$ cat src/rtl/exp7_arbitro_som.sv
`default_nettype none
// ============================================================================
// Module      : exp7_arbitro_som
// Description : Fixed-priority (fim > jog > mem) buzzer/LED arbiter with timed
//               tone, pause, cancel and one-entry pending queue per requester.
// Revision    : 1.0 - initial release
// ============================================================================
module exp7_arbitro_som #(
  parameter int DURACAO   = 500,
  parameter int INTERVALO = 100
) (
  input  logic       clock,
  input  logic       reset,
  input  logic       req_mem,
  input  logic [3:0] cod_mem,
  input  logic       req_jog,
  input  logic [3:0] cod_jog,
  input  logic       req_fim,
  input  logic [3:0] cod_fim,
  input  logic       pausa,
  input  logic       cancelar,
  output logic [2:0] grant,
  output logic       som_ativo,
  output logic [3:0] codigo_som,
  output logic [3:0] leds,
  output logic       fim_mem,
  output logic       fim_jog,
  output logic       fim_fim,
  output logic       ocupado,
  output logic       db_descartado,
  output logic [1:0] db_estado
);

  localparam logic [15:0] c_dur_ultimo = 16'(DURACAO - 1);
  localparam logic [15:0] c_int_ultimo = 16'(INTERVALO - 1);

  typedef enum logic [1:0] {
    ST_OCIOSO    = 2'd0,
    ST_TOCANDO   = 2'd1,
    ST_INTERVALO = 2'd2
  } estado_t;

  estado_t     r_estado,    w_estado_n;
  logic [15:0] r_cnt,       w_cnt_n;
  logic [2:0]  r_pend,      w_pend_n;
  logic [3:0]  r_cod_mem,   w_cod_mem_n;
  logic [3:0]  r_cod_jog,   w_cod_jog_n;
  logic [3:0]  r_cod_fim,   w_cod_fim_n;
  logic [2:0]  r_dono,      w_dono_n;
  logic [3:0]  r_cod_ativo, w_cod_ativo_n;
  logic        r_descartado, w_descartado_n;

  logic [2:0]  w_req;
  logic [2:0]  w_novo;
  logic [2:0]  w_pend_ef;
  logic [2:0]  w_sel;
  logic [3:0]  w_cod_sel;
  logic        w_arbitrar;

  // Requests arriving this cycle take part in any arbitration on the same edge.
  assign w_req     = {req_fim, req_jog, req_mem};
  assign w_novo    = w_req & ~r_pend;
  assign w_pend_ef = r_pend | w_req;

  always_comb begin
    w_sel     = 3'b000;
    w_cod_sel = 4'd0;
    if (w_pend_ef[2]) begin
      w_sel     = 3'b100;
      w_cod_sel = r_pend[2] ? r_cod_fim : cod_fim;
    end else if (w_pend_ef[1]) begin
      w_sel     = 3'b010;
      w_cod_sel = r_pend[1] ? r_cod_jog : cod_jog;
    end else if (w_pend_ef[0]) begin
      w_sel     = 3'b001;
      w_cod_sel = r_pend[0] ? r_cod_mem : cod_mem;
    end
  end

  always_comb begin
    w_estado_n     = r_estado;
    w_cnt_n        = r_cnt;
    w_pend_n       = r_pend | w_novo;
    w_cod_mem_n    = w_novo[0] ? cod_mem : r_cod_mem;
    w_cod_jog_n    = w_novo[1] ? cod_jog : r_cod_jog;
    w_cod_fim_n    = w_novo[2] ? cod_fim : r_cod_fim;
    w_dono_n       = r_dono;
    w_cod_ativo_n  = r_cod_ativo;
    w_descartado_n = |(w_req & r_pend);
    w_arbitrar     = 1'b0;

    case (r_estado)
      ST_OCIOSO: begin
        w_cnt_n    = 16'd0;
        w_arbitrar = |w_pend_ef;
      end
      ST_TOCANDO: begin
        if (!pausa) begin
          if (r_cnt == c_dur_ultimo) begin
            w_estado_n = ST_INTERVALO;
            w_cnt_n    = 16'd0;
          end else begin
            w_cnt_n = r_cnt + 16'd1;
          end
        end
      end
      ST_INTERVALO: begin
        if (r_cnt == c_int_ultimo) begin
          w_cnt_n    = 16'd0;
          w_arbitrar = |w_pend_ef;
          if (!(|w_pend_ef)) begin
            w_estado_n = ST_OCIOSO;
          end
        end else begin
          w_cnt_n = r_cnt + 16'd1;
        end
      end
      default: begin
        w_estado_n = ST_OCIOSO;
        w_cnt_n    = 16'd0;
      end
    endcase

    if (w_arbitrar) begin
      w_estado_n    = ST_TOCANDO;
      w_dono_n      = w_sel;
      w_cod_ativo_n = w_cod_sel;
      w_pend_n      = w_pend_n & ~w_sel;
    end

    // Cancel wins over everything except reset; same-cycle requests vanish silently.
    if (cancelar) begin
      w_estado_n     = ST_OCIOSO;
      w_cnt_n        = 16'd0;
      w_pend_n       = 3'b000;
      w_cod_mem_n    = r_cod_mem;
      w_cod_jog_n    = r_cod_jog;
      w_cod_fim_n    = r_cod_fim;
      w_descartado_n = 1'b0;
    end
  end

  always_ff @(posedge clock) begin
    if (reset) begin
      r_estado     <= ST_OCIOSO;
      r_cnt        <= 16'd0;
      r_pend       <= 3'b000;
      r_cod_mem    <= 4'd0;
      r_cod_jog    <= 4'd0;
      r_cod_fim    <= 4'd0;
      r_dono       <= 3'b000;
      r_cod_ativo  <= 4'd0;
      r_descartado <= 1'b0;
    end else begin
      r_estado     <= w_estado_n;
      r_cnt        <= w_cnt_n;
      r_pend       <= w_pend_n;
      r_cod_mem    <= w_cod_mem_n;
      r_cod_jog    <= w_cod_jog_n;
      r_cod_fim    <= w_cod_fim_n;
      r_dono       <= w_dono_n;
      r_cod_ativo  <= w_cod_ativo_n;
      r_descartado <= w_descartado_n;
    end
  end

  assign grant         = (r_estado == ST_TOCANDO) ? r_dono : 3'b000;
  assign som_ativo     = (r_estado == ST_TOCANDO) && !pausa;
  assign codigo_som    = som_ativo ? r_cod_ativo : 4'd0;
  assign leds          = codigo_som;
  assign fim_mem       = (r_estado == ST_INTERVALO) && (r_cnt == 16'd0) && r_dono[0];
  assign fim_jog       = (r_estado == ST_INTERVALO) && (r_cnt == 16'd0) && r_dono[1];
  assign fim_fim       = (r_estado == ST_INTERVALO) && (r_cnt == 16'd0) && r_dono[2];
  assign ocupado       = (r_estado != ST_OCIOSO) || (|r_pend);
  assign db_descartado = r_descartado;
  assign db_estado     = r_estado;

endmodule
`default_nettype wire

$ cat config.mk
export PLATFORM = asap7
export DESIGN_NAME = exp7_arbitro_som
export DESIGN_NICKNAME = d
export VERILOG_FILES = /design/src/rtl/exp7_arbitro_som.sv
export SDC_FILE = /design/constraint.sdc
export NUM_CORES = 1
export LEC_CHECK = 0
export CORE_AREA = 1.2 1.2 7.1 11.6
export CORNER = WC
export CTS_BUF_LIST = BUFx16f_ASAP7_75t_R
export CTS_CLUSTER_SIZE = 24
export DETAILED_ROUTE_END_ITERATION = 7
export DIE_AREA = 0 0 8.3 12.8
export DONT_BUFFER_PORTS = 1
export HOLD_SLACK_MARGIN = 3.0
export PLACE_DENSITY = 0.75
export SLEW_MARGIN = 20
export SYNTH_ARGS = -nofsm -noshare
export SYNTH_HDL_FRONTEND = slang
export SYNTH_SLANG_ARGS = --single-unit
export TNS_END_PERCENT = 5
$ cat constraint.sdc
# times in ps, capacitances in fF
create_clock -name clock -period 570 [get_ports clock]
set_clock_uncertainty 10 [all_clocks]
set_input_delay 0 -clock clock [delete_from_list [all_inputs] [get_ports clock]]
set_output_delay 0 -clock clock [all_outputs]
set_load 1 [all_outputs]
$ cat asap7_excerpts/config.mk
# From asap7/config.mk (excerpt)
# The design's config.mk overrides what is set with ?=.
export DONT_USE_CELLS          = *x1p*_ASAP7* *xp*_ASAP7*
export DONT_USE_CELLS          += SDF* ICG*
export IO_PLACER_H             ?= M4
export IO_PLACER_V             ?= M5
export PLACE_DENSITY ?= 0.60
export MIN_ROUTING_LAYER       ?= M2
export MIN_CLK_ROUTING_LAYER   ?= M4
export MAX_ROUTING_LAYER       ?= M7
$ cat asap7_excerpts/tech.lef
# From asap7/lef/asap7_tech_1x_201209.lef (excerpt)
LAYER M1
  TYPE ROUTING ;
  DIRECTION VERTICAL ;
  PITCH 0.036 ;
  WIDTH 0.018 ;
END M1
LAYER M2
  TYPE ROUTING ;
  DIRECTION HORIZONTAL ;
  WIDTH 0.018 ;
  PITCH 0.045 0.036 ;
END M2
LAYER M3
  TYPE ROUTING ;
  DIRECTION VERTICAL ;
  PITCH 0.036 ;
  WIDTH 0.018 ;
END M3
LAYER M4
  TYPE ROUTING ;
  DIRECTION HORIZONTAL ;
  PITCH 0.048 ;
  WIDTH 0.024 ;
END M4
LAYER M5
  TYPE ROUTING ;
  DIRECTION VERTICAL ;
  PITCH 0.048 ;
  WIDTH 0.024 ;
END M5
LAYER M6
  TYPE ROUTING ;
  DIRECTION HORIZONTAL ;
  PITCH 0.064 ;
  WIDTH 0.032 ;
END M6
LAYER M7
  TYPE ROUTING ;
  DIRECTION VERTICAL ;
  PITCH 0.064 ;
  WIDTH 0.032 ;
  TYPE ROUTING ;
  DIRECTION VERTICAL ;
END M7
# From asap7/lef/asap7sc7p5t_28_R_1x_220121a.lef (excerpt)
SITE asap7sc7p5t
  CLASS CORE ;
  SIZE 0.054 BY 0.270 ;
END asap7sc7p5t
$ cat asap7_excerpts/setRC.tcl
# From asap7/setRC.tcl (excerpt)
# Resistance in kohm and capacitance in fF, per um of wire. Final timing uses extracted values instead.
set_layer_rc -layer M2 -resistance 4.62311E-02 -capacitance 1.84542E-01
set_layer_rc -layer M3 -resistance 3.63251E-02 -capacitance 1.53955E-01
set_layer_rc -layer M4 -resistance 2.03083E-02 -capacitance 1.89434E-01
set_layer_rc -layer M5 -resistance 1.93005E-02 -capacitance 1.71593E-01
set_layer_rc -layer M6 -resistance 1.18619E-02 -capacitance 1.76146E-01
set_layer_rc -layer M7 -resistance 1.25311E-02 -capacitance 1.47030E-01
set_wire_rc -signal -resistance 3.23151E-02 -capacitance 1.73323E-01
set_wire_rc -clock -resistance 5.13971E-02 -capacitance 1.44549E-01
$ cat asap7_excerpts/cells.lib
/* Parts of the Liberty data used for synthesis and timing (excerpt, values as in the source).
   Cells: for some kinds of gate, the type with the most instances after synthesis (run 1). Some
   cells of the worst setup path after synthesis (run 1) are included. Some of that path's arcs have
   their delay table, in full. Further tables are examples, with their first few index points only.
   All files have the units and conditions of the first. Everything else is left out. */
/* asap7/lib/NLDM/asap7sc7p5t_AO_RVT_SS_nldm_211120.lib.gz */
library (asap7sc7p5t_AO_RVT_SS_nldm_211120) {
  delay_model : table_lookup;
  capacitive_load_unit (1,ff);
  leakage_power_unit : "1pW";
  time_unit : "1ps";
  voltage_unit : "1V";
  nom_temperature : 100;
  nom_voltage : 0.63;
  operating_conditions (PVT_0P63V_100C) {
    process : 1;
    temperature : 100;
    voltage : 0.63;
  }
  lu_table_template (delay_template_7x7_x1) {
    variable_1 : input_net_transition;
    variable_2 : total_output_net_capacitance;
  }
  cell (AO21x1_ASAP7_75t_R) {
    area : 0.08748;
    pin (Y) {
      direction : output;
      function : "(A1 * A2) + (B)";
      timing () {
        related_pin : "A2";
        timing_sense : positive_unate;
        timing_type : combinational;
        cell_fall (delay_template_7x7_x1) {
          index_1 ("5, 10, 20, 40, 80, 160, 320");
          index_2 ("0.72, 1.44, 2.88, 5.76, 11.52, 23.04, 46.08");
          values ( \
            "28.6796, 33.2512, 41.1163, 55.5401, 83.5719, 139.281, 250.574", \
            "29.8134, 34.3991, 42.2846, 56.7174, 84.7505, 140.468, 251.76", \
            "32.7014, 37.2763, 45.1823, 59.6192, 87.6683, 143.397, 254.684", \
            "38.4522, 42.9665, 50.8931, 65.2625, 93.3159, 149.058, 260.358", \
            "46.2973, 51.1757, 59.4184, 74.1947, 102.324, 158.032, 269.329", \
            "57.0604, 62.2124, 70.5925, 85.4702, 114.114, 170.025, 281.293", \
            "71.4606, 76.9944, 85.8811, 101.054, 129.435, 185.429, 296.743" \
          );
        }
      }
    }
    pin (A1) {
      direction : input;
      capacitance : 0.514506;
    }
    pin (A2) {
      direction : input;
      capacitance : 0.528252;
    }
    pin (B) {
      direction : input;
      capacitance : 0.529141;
    }
  }
}
/* asap7/lib/NLDM/asap7sc7p5t_INVBUF_RVT_SS_nldm_220122.lib.gz */
library (asap7sc7p5t_INVBUF_RVT_SS_nldm_211120) {
  cell (BUFx2_ASAP7_75t_R) {
    area : 0.0729;
    leakage_power () {
      value : 1885.9;
    }
    pin (Y) {
      direction : output;
      function : "A";
    }
    pin (A) {
      direction : input;
      capacitance : 0.5065;
    }
  }
}
/* asap7/lib/NLDM/asap7sc7p5t_OA_RVT_SS_nldm_211120.lib.gz */
library (asap7sc7p5t_OA_RVT_SS_nldm_211120) {
  cell (OA211x2_ASAP7_75t_R) {
    area : 0.11664;
    leakage_power () {
      value : 2244.72;
    }
    pin (Y) {
      direction : output;
      function : "(A1 * B * C) + (A2 * B * C)";
    }
    pin (A1) {
      direction : input;
      capacitance : 0.452518;
    }
    pin (A2) {
      direction : input;
      capacitance : 0.481403;
    }
    pin (B) {
      direction : input;
      capacitance : 0.364942;
    }
    pin (C) {
      direction : input;
      capacitance : 0.375156;
    }
  }
}
/* asap7/lib/NLDM/asap7sc7p5t_SEQ_RVT_SS_nldm_220123.lib */
library (asap7sc7p5t_SEQ_RVT_SS_nldm_220123) {
  lu_table_template (delay_template_7x7) {
    variable_1 : input_net_transition;
    variable_2 : total_output_net_capacitance;
  }
  power_lut_template (passive_power_template_7x1) {
    variable_1 : input_transition_time;
  }
  cell (DFFHQNx1_ASAP7_75t_R) {
    area : 0.2916;
    leakage_power () {
      value : 3148.24;
    }
    pin (QN) {
      direction : output;
      function : "IQN";
      timing () {
        related_pin : "CLK";
        timing_sense : non_unate;
        timing_type : rising_edge;
        cell_fall (delay_template_7x7) {
          index_1 ("5, 10, 20, 40, 80, 160, 320");
          index_2 ("0.72, 1.44, 2.88, 5.76, 11.52, 23.04, 46.08");
          values ( \
            "68.9433, 77.2515, 90.3294, 109.369, 140.568, 197.644, 309.42", \
            "70.7562, 79.0601, 92.1511, 111.196, 142.39, 199.458, 311.233", \
            "74.375, 82.6789, 95.7604, 114.813, 145.952, 203.077, 314.854", \
            "81.2066, 89.5065, 102.591, 121.647, 152.842, 209.916, 321.694", \
            "91.8459, 100.137, 113.216, 132.27, 163.476, 220.554, 332.333", \
            "106.723, 115.02, 128.135, 147.19, 178.431, 235.508, 347.295", \
            "127.73, 135.986, 149.019, 168.13, 199.333, 256.593, 368.331" \
          );
        }
      }
    }
    pin (CLK) {
      direction : input;
      capacitance : 0.446638;
      internal_power () {
        when : "(!D * !QN)";
        fall_power (passive_power_template_7x1) {
          index_1 ("5, 10");
          values ( \
            "0.451302, 0.449199" \
          );
        }
      }
    }
    pin (D) {
      direction : input;
      capacitance : 0.524726;
    }
    ff (IQN,IQNN) {
      clocked_on : "CLK";
      next_state : "!D";
    }
  }
}
/* asap7/lib/NLDM/asap7sc7p5t_SIMPLE_RVT_SS_nldm_211120.lib.gz */
library (asap7sc7p5t_SIMPLE_RVT_SS_nldm_211120) {
  lu_table_template (delay_template_7x7_x1) {
    variable_1 : input_net_transition;
    variable_2 : total_output_net_capacitance;
  }
  cell (AND3x1_ASAP7_75t_R) {
    area : 0.08748;
    leakage_power () {
      value : 1507.8;
    }
    pin (Y) {
      direction : output;
      function : "(A * B * C)";
    }
    pin (A) {
      direction : input;
      capacitance : 0.548668;
    }
    pin (B) {
      direction : input;
      capacitance : 0.511133;
    }
    pin (C) {
      direction : input;
      capacitance : 0.510343;
    }
  }
  cell (NAND2x1_ASAP7_75t_R) {
    area : 0.08748;
    leakage_power () {
      value : 1019.9;
    }
    pin (Y) {
      direction : output;
      function : "(!A) + (!B)";
    }
    pin (A) {
      direction : input;
      capacitance : 0.924899;
    }
    pin (B) {
      direction : input;
      capacitance : 0.924444;
    }
  }
  cell (OR4x1_ASAP7_75t_R) {
    area : 0.10206;
    pin (Y) {
      direction : output;
      function : "(A) + (B) + (C) + (D)";
      timing () {
        related_pin : "D";
        timing_sense : positive_unate;
        timing_type : combinational;
        cell_fall (delay_template_7x7_x1) {
          index_1 ("5, 10, 20, 40, 80, 160, 320");
          index_2 ("0.72, 1.44, 2.88, 5.76, 11.52, 23.04, 46.08");
          values ( \
            "56.8821, 63.1783, 73.3117, 90.016, 119.582, 175.923, 287.422", \
            "57.9101, 64.2198, 74.318, 91.0416, 120.609, 176.954, 288.462", \
            "59.705, 66.0229, 76.118, 92.8381, 122.403, 178.752, 290.258", \
            "62.8918, 69.2171, 79.3043, 96.0238, 125.631, 181.93, 293.455", \
            "68.3739, 74.7798, 84.9038, 101.72, 131.353, 187.615, 299.114", \
            "75.2236, 81.9544, 92.5313, 109.861, 140.027, 196.596, 308.073", \
            "85.4376, 92.6479, 103.887, 121.816, 152.666, 209.758, 321.758" \
          );
        }
      }
    }
    pin (A) {
      direction : input;
      capacitance : 0.553988;
    }
    pin (B) {
      direction : input;
      capacitance : 0.50988;
    }
    pin (C) {
      direction : input;
      capacitance : 0.505853;
    }
    pin (D) {
      direction : input;
      capacitance : 0.524946;
    }
  }
}
# After elaboration in Yosys (flattened, before gate mapping)
# Cells that the tools add are included.
[totals]
register_bits = 41
latch_bits = 0
ramBits = 0
mem_bits_ro = 0
inputBits = 19
output_inout_bits = 19
n_memories = 0
[classes]
addsub = 1
mul = 0
div = 0
n_lt_le_gt_ge = 0
n_eq_ne = 13
shifts = 0
mux = 24
bitwise_logic = 9
n_reduce_logical = 20
[ops]
columns = ["op", "count"]
rows = [
  ["16-bit 2-to-1 mux", 3],
  ["16-bit case mux with 2 select lines", 1],
  ["4-bit 2-to-1 mux", 7],
  ["16-bit by 1-bit adder with 16-bit output, second input constant", 1],
  ["16-bit by 7-bit equality test with 1-bit output, second input constant", 1],
  ["16-bit by 9-bit equality test with 1-bit output, second input constant", 1],
  ["16-bit zero test", 1],
  ["3-bit inequality test, second input constant", 4],
  ["3-bit OR reduction", 4],
  ["2-bit 2-to-1 mux", 5],
  ["2-bit inequality test, second input constant", 5],
  ["5-bit AND reduction", 2],
  ["3-bit bitwise AND", 3],
  ["3-bit 2-to-1 mux", 3],
  ["3-bit NOT", 2],
  ["3-bit bitwise OR", 2],
  ["2-bit case mux with 3 select lines", 1],
  ["2-bit AND reduction", 3],
  ["1-bit logical AND", 5],
  ["1-bit 2-to-1 mux", 3],
  ["2-bit by 1-bit equality test with 1-bit output, second input constant", 1],
  ["2-bit equality test, second input constant", 1],
  ["2-bit zero test", 1],
  ["1-bit NOT", 2],
  ["other kinds (5)", 5],
]

# Longest topological paths before layout
# Gate-level depths: netlist (run 1).
[depth]
ltp_word = 7
ltp_mapped = 8

# Worst setup path after synthesis (run 1)
# No wires, ideal clock.
[synth_path]
kind = "flip-flop to flip-flop"
startpoint = "register r_cnt[6]"
endpoint = "register r_cod_ativo[0]"
arrival_ps = 428.9
t_required_ps = 552.1
setup_slack_ps = 123.2
stages_incl_launch_ff = 9
n_path_buf = 3
path_cell_list = "DFFHQNx1 -> BUFx6f -> OR4x1 -> AO21x1 -> AO221x1 -> BUFx6f -> OR4x1 -> OA211x2 -> BUFx6f"
[synth_between]
elab_chain_cells = 3
[synth_rtl]
columns = ["element", "line", "source"]
rows = [
  ["start: declaration", "44", "logic [15:0] r_cnt, w_cnt_n;"],
  ["start signal: assignment", "156", "r_cnt <= w_cnt_n;"],
  ["16-bit by 7-bit equality test with 1-bit output", "108", "if (r_cnt == c_int_ultimo) begin"],
  ["1-bit 2-to-1 mux", "108", ""],
  ["1-bit case mux with 2 select lines", "92", "case (r_estado)"],
  ["end signal: assignment", "162", "r_cod_ativo <= w_cod_ativo_n;"],
  ["end: declaration", "50", "logic [3:0] r_cod_ativo, w_cod_ativo_n;"],
]
# No other way between the ends.
# A chain may end at the register's enable or synchronous reset.

# Worst setup path after layout (run 1)
[layout_path]
startpoint = "register r_pend[1]"
endpoint = "register r_pend[0]"
[layout_between]
elab_chain_cells = 6
elab_cells_between_ends = 9
cone_classes = "5 x mux; 3 x bitwise; 1 x reduce/logical"
[layout_rtl]
columns = ["element", "line", "source"]
rows = [
  ["start: declaration", "45", "logic [2:0] r_pend, w_pend_n;"],
  ["start signal: assignment", "157", "r_pend <= w_pend_n;"],
  ["3-bit bitwise OR *", "63", "assign w_pend_ef = r_pend | w_req;"],
  ["branches (longest 4 deep; another with 3-bit OR reduction)", "-", ""],
  ["3-bit 2-to-1 mux *", "124", "if (w_arbitrar) begin"],
]
# Mark *: on every way between the ends.

# The excerpt's cells in the synthesized netlist (run 1)
[synth_cell_usage]
columns = ["cell", "count", "total_area_um2"]
rows = [
  ["DFFHQNx1", 41, 11.956],
  ["BUFx2", 30, 2.187],
  ["NAND2x1", 26, 2.274],
  ["OA211x2", 25, 2.916],
  ["AND3x1", 22, 1.925],
  ["OR4x1", 8, 0.816],
  ["AO21x1", 2, 0.175],
  ["other types (30)", 122, 12.626],
  ["total", 276, 34.875],
]

# Cell delays on the worst setup path before layout (run 1)
# No wires, ideal clock.
[synth_launch]
kind = "flip-flop to flip-flop"
launch_clock_arrival_ps = 0.0
[synth_arcs]
columns = ["cell", "pins", "edge_in_out", "in_slew_ps", "fanout", "load_cap_fF", "arc_delay_ps"]
rows = [
  ["DFFHQNx1", "CLK->QN", "rise->fall", 0.0, 1, 1.12, 71.7],
  ["BUFx6f", "A->Y", "fall->fall", 35.8, 7, 5.22, 37.0],
  ["OR4x1", "D->Y", "fall->fall", 16.6, 3, 1.58, 66.4],
  ["AO21x1", "A2->Y", "fall->fall", 32.3, 2, 1.26, 39.6],
  ["AO221x1", "C->Y", "fall->fall", 20.5, 1, 1.12, 51.1],
  ["BUFx6f", "A->Y", "fall->fall", 23.2, 8, 4.28, 31.6],
  ["OR4x1", "A->Y", "fall->fall", 14.7, 1, 0.36, 48.3],
  ["OA211x2", "B->Y", "fall->fall", 18.6, 1, 1.12, 55.7],
  ["BUFx6f", "A->Y", "fall->fall", 23.8, 1, 0.52, 27.3],
]
[synth_capture]
arrival_ps = 428.9
t_required_ps = 552.1
setup_slack_ps = 123.2

==> results of run 1 <==
[area by class of cell]
type	instances	share of cell area, %
clock buffers	5	4.226
clock inverters	3	0.4610
inverters	18	2.536
multi-input cells	177	48.48
flip-flops and latches	41	31.50
well taps	74	5.686
repair buffers	37	7.107
[path summary, 6_finish.rpt]
path | start | endpoint | slack, ps
worst min-delay path | req_jog | r_pend[1] | 4
worst min register to register | r_cnt[3] | r_cnt[3] | 95
worst max-delay path | r_pend[1] | r_pend[0] | 89
worst max register to register | r_pend[1] | r_pend[0] | 89
[critical path: stages (launching register included)]
cell and delay (ps):
DFFHQNx1 149, AND4x2 100, AOI221x1 81, NAND2x1 52, OA211x2 46, BUFx2 26
[power breakdown]
| part | switching, mW | total, mW | internal [mW] |
|---|---|---|---|
| Sequential | 0.00271 | 0.0741 | 0.0713 |
| Combinational | 0.00826 | 0.0194 | 0.0108 |
| Clock | 0.0262 | 0.0745 | 0.0483 |
| Total | 0.0372 | 0.168 | 0.130 |
[metal layers]
metal  GRT usage, %  vias up  part of all wire [%]
M1                -      942                     -
M2            14.81     1246                    31
M3            18.63      114                    56
M4            2.591       29                   6.8
M5            3.158        0                   5.2
M6                0        0                     0
M7                0        -                     0
[state kept, by name (all words and copies together), names as in the netlist]
name / count
db_estado: 2
r_pend: 3
db_descartado: 1
r_cod_fim: 4
r_cnt: 16
r_cod_ativo: 4
r_cod_mem: 4
r_cod_jog: 4
r_dono: 3
[cells by family after synthesis]
logic type      count (synthesis)  synth area share, %
flops                          41                34.28
simple gates                  123                33.53
compound gates                 48                16.47
xor+xnor                        6                2.759
buf+inv                        58                12.96
[cells in the mapped netlist, types with 2 or more instances]
| cell | number |
|---|---|
| DFFHQNx1 | 41 |
| BUFx2 | 30 |
| NAND2x1 | 26 |
| OA211x2 | 25 |
| AND3x1 | 22 |
| NOR2x1 | 21 |
| AND2x2 | 15 |
| INVx1 | 15 |
| OR3x1 | 12 |
| BUFx6f | 8 |
| OA21x2 | 8 |
| OR4x1 | 8 |
| OR2x2 | 5 |
| XOR2x2 | 5 |
| OAI21x1 | 4 |
| OR5x1 | 4 |
| AND4x2 | 2 |
| AND5x1 | 2 |
| AO21x1 | 2 |
| AO22x1 | 2 |
| AOI21x1 | 2 |
| OR3x4 | 2 |
==> impl_results.md, run 1 <==
* RSZ-0062 raised after global routing: no
* FP Rows at 37
* Worst vdd ir at 5239 µV
* Final hold vios at 0
* Gr ovfl total at 0
* Fin cells at 355
* Die W at 8.300 µm
* DR WL M4 at 45 µm
* Filler cells at 308
* Seq/Total Area, Yosys at 34.28%
* Initial Util at 59.86%
* Die ar. at 106.2 µm²
* Yosys warning count at 1
* Post-DP HPWL at 484.8 µm
* Post-synth top flop: DFFHQNx1
* Max Fclk at 2079 MHz
* ANT nets after route at 0
* Mapped Area at 34.88 µm²
* DR pass1 iterations at 4
* Most frequent cells in the layout: DFFHQNx1, BUFx2, NAND2x1
* DR vias at 2331
* Cells on worst reg2reg path at 5
* M3 WL at 372 µm
* Worst-Skew Late Latency at 56 ps
* Placed insts at 311
* Synthesized flop and latch total at 41
* Hold slack final at 4.462 ps
* Yosys top cell by area: DFFHQNx1
* CP Max Fanout at 14
* Mapped Nets at 295
* Hold Path Cell Cnt at 4
* Post-route minimum period at 480.9 ps
* Share of cells above drive strength 1 at 40.93%
* Area delta synth->final at 8.822%
* Register Area at 11.96 µm²
* Hold_buf cts at 36
* Vias/cell at 6.566
* Fin nets at 299
* Max-slew violations at 0
* Io pins at 38
* Number of I/O port buffers at 0
* Routability cong. at 0.4830
* Worst-Margin Slew at 179.0 ps
* Most common cell after layout, fill and taps aside: DFFHQNx1
* Synth cell types at 37
* Total CTS buffers at 5
* Resized cells post-CTS at 0
* H-tree depth at 2
* Clock Tree Root: BUFx16f
* Final WL at 660 µm
* Setup ws final at 89.07 ps
* Multi-input logic area at 18.40 µm²
* Setup Fix Bufs, Post-CTS at 0
* CP Class: reg -> reg
* Placed instance area at 33.55 µm²
* Clk slew on worst S/H paths at 15 ps
* Yosys top cell area share at 34.28%
* First-pass GRT wire length at 1113 µm
* Power, Total at 0.1681 mW
* 1st-iter DRT viols at 47
* Antenna Cells at 0
* Hold crit path type: in -> reg
* Synth area leaders: DFFHQNx1, OA211x2, NAND2x1, BUFx2, AND3x1
* Worst slew margin at 44.05%
* Crit share post-route at 84.37%
* Status: finished, final reports clean
* Syn avg cell area at 0.1264 µm²
* Final Cell Area at 37.95 µm²
* PwrDens at 4428 nW/µm²
* Leak at 470.9 nW
* Arrival time worst endpoint at 510 ps
* Max-cap violations at 0
* Synthesized instance count at 276
* Total track usage at 8.139%
* Post-route DRC at 0
* CTS Buffer Depth at 2
* Total negative slack at 0 ps
* Layout Utilization at 65.14%
* Largest net degree at the start of global routing at 19
* Clock sinks at 41
* CP endpoint kind: flop
* CP Data Required Time at 599 ps
* M2 WL at 207 µm
* Routed len/inst at 1.859 µm
* Pre-CTS setup slack at 108.8 ps
* Crit path launch type: flop
* Vias in the first global route at 2335
* Die Ht at 12.80 µm
* Setup-failing EPs final at 0
* Core footprint at 58.26 µm²
* Asr flop ratio synth at 0%
* CTS tree: done
No activity file was read; power rests on OpenSTA's default activity.
==> run 2: changes to the inputs <==
==> constraint.sdc (replaced) <==
# times in ps, capacitances in fF
create_clock -name clock -period 460 [get_ports clock]
set_clock_uncertainty 10 [all_clocks]
set_input_delay 0 -clock clock [delete_from_list [all_inputs] [get_ports clock]]
set_output_delay 0 -clock clock [all_outputs]
set_load 1 [all_outputs]
==> run 2 against run 1 <==
Design area up 1.9%. Sequential power up 23%. Register-to-register slack worse by 71 ps. Clock power up 24%. Critical path type unchanged. Largest cell class unchanged. Largest power group unchanged.
==> impl_results.md, run 2 (synthesis results as in run 1) <==
* CP Max Fanout at 8
* PwrDens at 5397 nW/µm²
* Slowest-stage cell, CP: DFFHQNx1
* Die ar. at 106.2 µm²
* Area delta synth->final at 10.87%
* Routability cong. at 0.4784
* Leak at 484.8 nW
* Total CTS buffers at 5
* CTS tree: done
* Crit share post-route at 96.10%
* Initial Util at 59.86%
* Max-slew violations at 0
* Post-route DRC at 0
* Setup-failing EPs final at 0
* Number of I/O port buffers at 0
* 1st-iter DRT viols at 59
* DR pass1 iterations at 4
* Post-DP HPWL at 503.9 µm
* RSZ-0062 raised after global routing: no
* CP Data Required Time at 497 ps
* Filler cells at 304
* Crit path launch type: flop
* CP endpoint kind: flop
* Share of cells above drive strength 1 at 42.61%
* Arrival time worst endpoint at 479 ps
* FP Rows at 37
* Hold crit path type: in -> reg
* DR vias at 2387
* Hold slack final at 5.188 ps
* Io pins at 38
* Total negative slack at 0 ps
* Multi-input logic area at 18.40 µm²
* Max Fclk at 2262 MHz
* Critical Path Most Common Cell: OA211x2
* Max reg flops at 16
* Worst setup path start: r_pend[1]
* Fin nets at 309
* Most frequent cells in the layout: BUFx2, DFFHQNx1, NAND2x1
* Worst R2R Setup Slack at 18 ps
* Vias/cell at 6.540
* Worst vdd ir at 5927 µV
* Hold Path Cell Cnt at 2
* Most common cell after layout, fill and taps aside: BUFx2
* Total track usage at 8.238%
* Hold worst-path end: r_pend[2]
* Register Area at 11.96 µm²
* Crit-path cells: BUFx2 -> AND3x1 -> OR3x1 -> OA211x2 -> OR4x1 -> OA211x2
* Worst r2r src: r_pend[1]
* ANT nets after route at 0
* Gr ovfl total at 0
* M2 WL at 214 µm
* Routed len/inst at 1.885 µm
* Max-cap violations at 0
* Top reg by flops: r_cnt
* M3 WL at 395 µm
* Post-route minimum period at 442.1 ps
* Core footprint at 58.26 µm²
* Worst-Skew Late Latency at 56 ps
* Largest net degree at the start of global routing at 19
* Antenna Cells at 0
* CP max stage delay at 113 ps
* Status: finished, final reports clean
* Cells on worst reg2reg path at 6
* CTS Buffer Depth at 2
* Clock Tree Root: BUFx16f
* Layout Utilization at 66.37%
* Clock sinks at 41
* Vias in the first global route at 2341
* First-pass GRT wire length at 1113 µm
* Clk slew on worst S/H paths at 15 ps
* Die W at 8.300 µm
* Final WL at 688 µm
* Die Ht at 12.80 µm
* Worst-Margin Slew at 160.8 ps
* Final hold vios at 0
* DR WL M4 at 45 µm
* RR Endpoint: r_cod_ativo[1]
* H-tree depth at 2
* Hold path startpoint: req_fim
* Worst slew margin at 49.74%
* CP Class: reg -> reg
run 2: final cells by class:
type | instances | share of cell area, %
Tap cell | 74 | 5.581
Clock inverter | 3 | 0.4148
Sequential cell | 41 | 30.92
Clock buffer | 5 | 4.148
Multi-Input combinational cell | 177 | 47.59
Timing Repair Buffer | 47 | 8.861
Inverter | 18 | 2.489
run 2: timing repair:
item,CTS,global route
setup endpoints to repair,0,0
gates resized for setup,0,0
setup buffers,0,0
hold endpoints to repair,24,0
hold buffers,35,0
run 2: layer usage:
layer	global-route usage [%]	part of all wire [%]	up-vias
M2	15.08	31	1282
M5	3.002	4.7	0
M1	-	-	962
M7	0	0	-
M3	19.06	57	110
M6	0	0	0
M4	2.434	6.5	33
run 2: where the power goes:
part	total [mW]	switching, mW	internal (mW)
Sequential	0.0914	0.00292	0.0884
Combinational	0.0251	0.0110	0.0137
Clock	0.0922	0.0324	0.0597
Total	0.209	0.0464	0.162
run 2: worst max-delay path by stage:
stage                     endpoint  slack (ps)  depth (start not counted)
floorplan           r_cod_ativo[0]          13                          8
global placement    r_cod_ativo[1]          32                          6
CTS                 r_cod_ativo[1]          22                          6
global route        r_cod_ativo[1]          13                          6
detailed placement  r_cod_ativo[1]          26                          6
finish              r_cod_ativo[1]          18                          6
run 2: critical path, delay by kind of cell, from the launching register on:
kind,cells,cell delay (ps)
and+or+nand+nor,3,135
DFF,1,113
AOI/OAI and AO/OA,2,109
buffers and inverters,1,67
run 2: through the flow:
stage               setup slack [ps]  instance area [µm²]  power (mW)  instances
finish                         17.95                38.67      0.2087        365
global route                   12.51                38.67      0.2124        365
CTS                            22.24                38.67      0.2090        365
detailed placement             26.46                34.35      0.1134        322
global placement               31.57                34.35      0.1133        322
floorplan                      13.20                34.88      0.1164        276
==> run 3: changes to the inputs <==
--- a/config.mk
+++ b/config.mk
@@ -7,7 +7,7 @@
 export LEC_CHECK = 0
 export CORE_AREA = 1.2 1.2 7.1 11.6
 export CORNER = WC
-export CTS_BUF_LIST = BUFx16f_ASAP7_75t_R
+export CTS_BUF_LIST = BUFx8_ASAP7_75t_R
 export CTS_CLUSTER_SIZE = 24
 export DETAILED_ROUTE_END_ITERATION = 7
 export DIE_AREA = 0 0 8.3 12.8
==> run 3 against run 2 <==
Critical path depth stayed put. Register-to-register slack better by 2 ps. Die area unchanged. Largest power group is now sequential cells. Global-route usage up 0.17 points. Worst hold slack got worse by 1.3 ps. Total power down 16%. Fmax grew 0.38%. Via count is 3.4% higher. Count of clock-buffer cells in the layout is the same. Critical endpoint unchanged.
==> impl_results.md, run 3 (synthesis results as in run 1) <==
* Reg power frac at 51.7%
* Die ar. at 106.2 µm²
* Internal cell power at 0.1326 mW
* CP Data Required Time at 513 ps
* Sw power at 0.04210 mW
* Gr ovfl total at 0
* ANT nets after route at 0
* Clk slew on worst S/H paths at 24 ps
* Arrival time worst endpoint at 493 ps
* Post-route DRC at 0
* CP max stage delay at 114 ps
* Pre-CTS setup slack at 26.46 ps
* Vias in the first global route at 2417
* Gate power share at 15.3%
* CTS tree: done
* Worst slew margin at 50.18%
* Hold_buf cts at 50
* Vias/cell at 6.495
* Final hold vios at 0
* First-pass GRT wire length at 1138 µm
* PwrDens at 4489 nW/µm²
* Largest net degree at the start of global routing at 19
* Final WL at 701 µm
* Total track usage at 8.406%
* Initial Util at 59.86%
* Io pins at 38
* Antenna Cells at 0
* Share of cells above drive strength 1 at 45.42%
* DR WL M4 at 39 µm
* Max Fclk at 2271 MHz
* Sw Ratio at 24.03%
* Top reg by flops: r_cnt
* Total CTS buffers at 5
* Most frequent cells in the layout: BUFx2, DFFHQNx1, NAND2x1
* Clk network pwr share at 33.0%
* Crit path launch type: flop
* CTS Buffer Depth at 2
* Resized cells post-CTS at 0
* Crit share post-route at 95.73%
* Most common cell after layout, fill and taps aside: BUFx2
* Area delta synth->final at 11.92%
* Post-DP HPWL at 503.9 µm
* Die W at 8.300 µm
* Clock sinks at 41
* FP Rows at 37
* Setup Fix Bufs, Post-CTS at 0
* Max-cap violations at 0
* Critical Path Most Common Cell: OA211x2
* Worst vdd ir at 2669 µV
* RSZ-0062 raised after global routing: no
* Number of I/O port buffers at 0
* Setup-failing EPs final at 0
* Worst-Margin Slew at 159.4 ps
* Slowest-stage cell, CP: DFFHQNx1
* M3 WL at 399 µm
* CP endpoint kind: flop
* 1st-iter DRT viols at 52
* DR vias at 2468
* DR pass1 iterations at 3
* Setup ws final at 19.63 ps
* Fin nets at 324
* Routed len/inst at 1.845 µm
* Power, Total at 0.1752 mW
* M2 WL at 222 µm
* Die Ht at 12.80 µm
* CP Class: reg -> reg
* Hold crit path type: in -> reg
* Total negative slack at 0 ps
* Routability cong. at 0.4784
* Worst-Skew Late Latency at 68 ps
* Crit-path cells: BUFx2 -> AND3x1 -> OR3x1 -> OA211x2 -> OR4x1 -> OA211x2
* Post-route minimum period at 440.4 ps
* Clock Tree Root: BUFx8
* Status: finished, final reports clean
* Max-slew violations at 0
* Max reg flops at 16
* Core footprint at 58.26 µm²
* H-tree depth at 2
* Leak at 481.9 nW
* CP Max Fanout at 8
-- run 3: changes by cell type in the layout (fill, tap and decap cells not counted), sizes merged --
cell,change
BUF,+15
-- run 3: cell type report --
class,count,area [µm²]
Tap cell,74,2.158
Multi-Input combinational cell,177,18.40
Timing Repair Buffer,62,4.520
Inverter,18,0.9623
Fill cell,310,19.23
Clock inverter,3,0.1604
Clock buffer,5,0.8748
Sequential cell,41,11.96
-- run 3: path summary, 6_finish.rpt --
path / endpoint / start / slack, ps / depth (start not counted)
max: r_cod_ativo[1] / r_pend[1] / 20 / 6
min: r_cnt[1] / pausa / 4 / 4
max reg2reg: r_cod_ativo[1] / r_pend[1] / 20 / 6
min reg2reg: r_cnt[3] / r_cnt[3] / 95 / 2
-- run 3: power groups by stage --
stage | clock (mW) | combinational, mW | sequential, mW
after floorplan | 0 | 0.0237 | 0.0927
after global placement | 0 | 0.0200 | 0.0933
after detailed placement | 0 | 0.0202 | 0.0933
after CTS | 0.0584 | 0.0266 | 0.0906
after global routing | 0.0605 | 0.0281 | 0.0908
final | 0.0578 | 0.0269 | 0.0906
-- run 3: routing by layer --
layer	vias to the layer above	track usage (%)	part of all wire, %
M1	992	-	-
M2	1318	15.58	32
M3	124	19.20	57
M4	34	1.963	5.6
M5	0	3.704	5.7
M6	0	0	0
M7	-	0	0
-- run 3: stage by stage --
step / hold WS (ps) / util, % / cell area (µm²) / std cells
6_report: 3.897 / 66.99 / 39.03 / 380
5_1_grt: 5.690 / 66.99 / 39.03 / 380
4_1_cts: 3.141 / 66.99 / 39.03 / 380
3_5_place_dp: -17.79 / 58.96 / 34.35 / 322
3_3_place_gp: -17.98 / 58.96 / 34.35 / 322
2_1_floorplan: -18.68 / - / 34.88 / 276
-- run 3: worst max-delay path: cells and delay by family, from the launching register on --
family,cells,cell delay (ps)
flip-flops,1,114
buffers and inverters,1,66
AO/OA/AOI/OAI,2,109
AND/OR/NAND/NOR,3,135
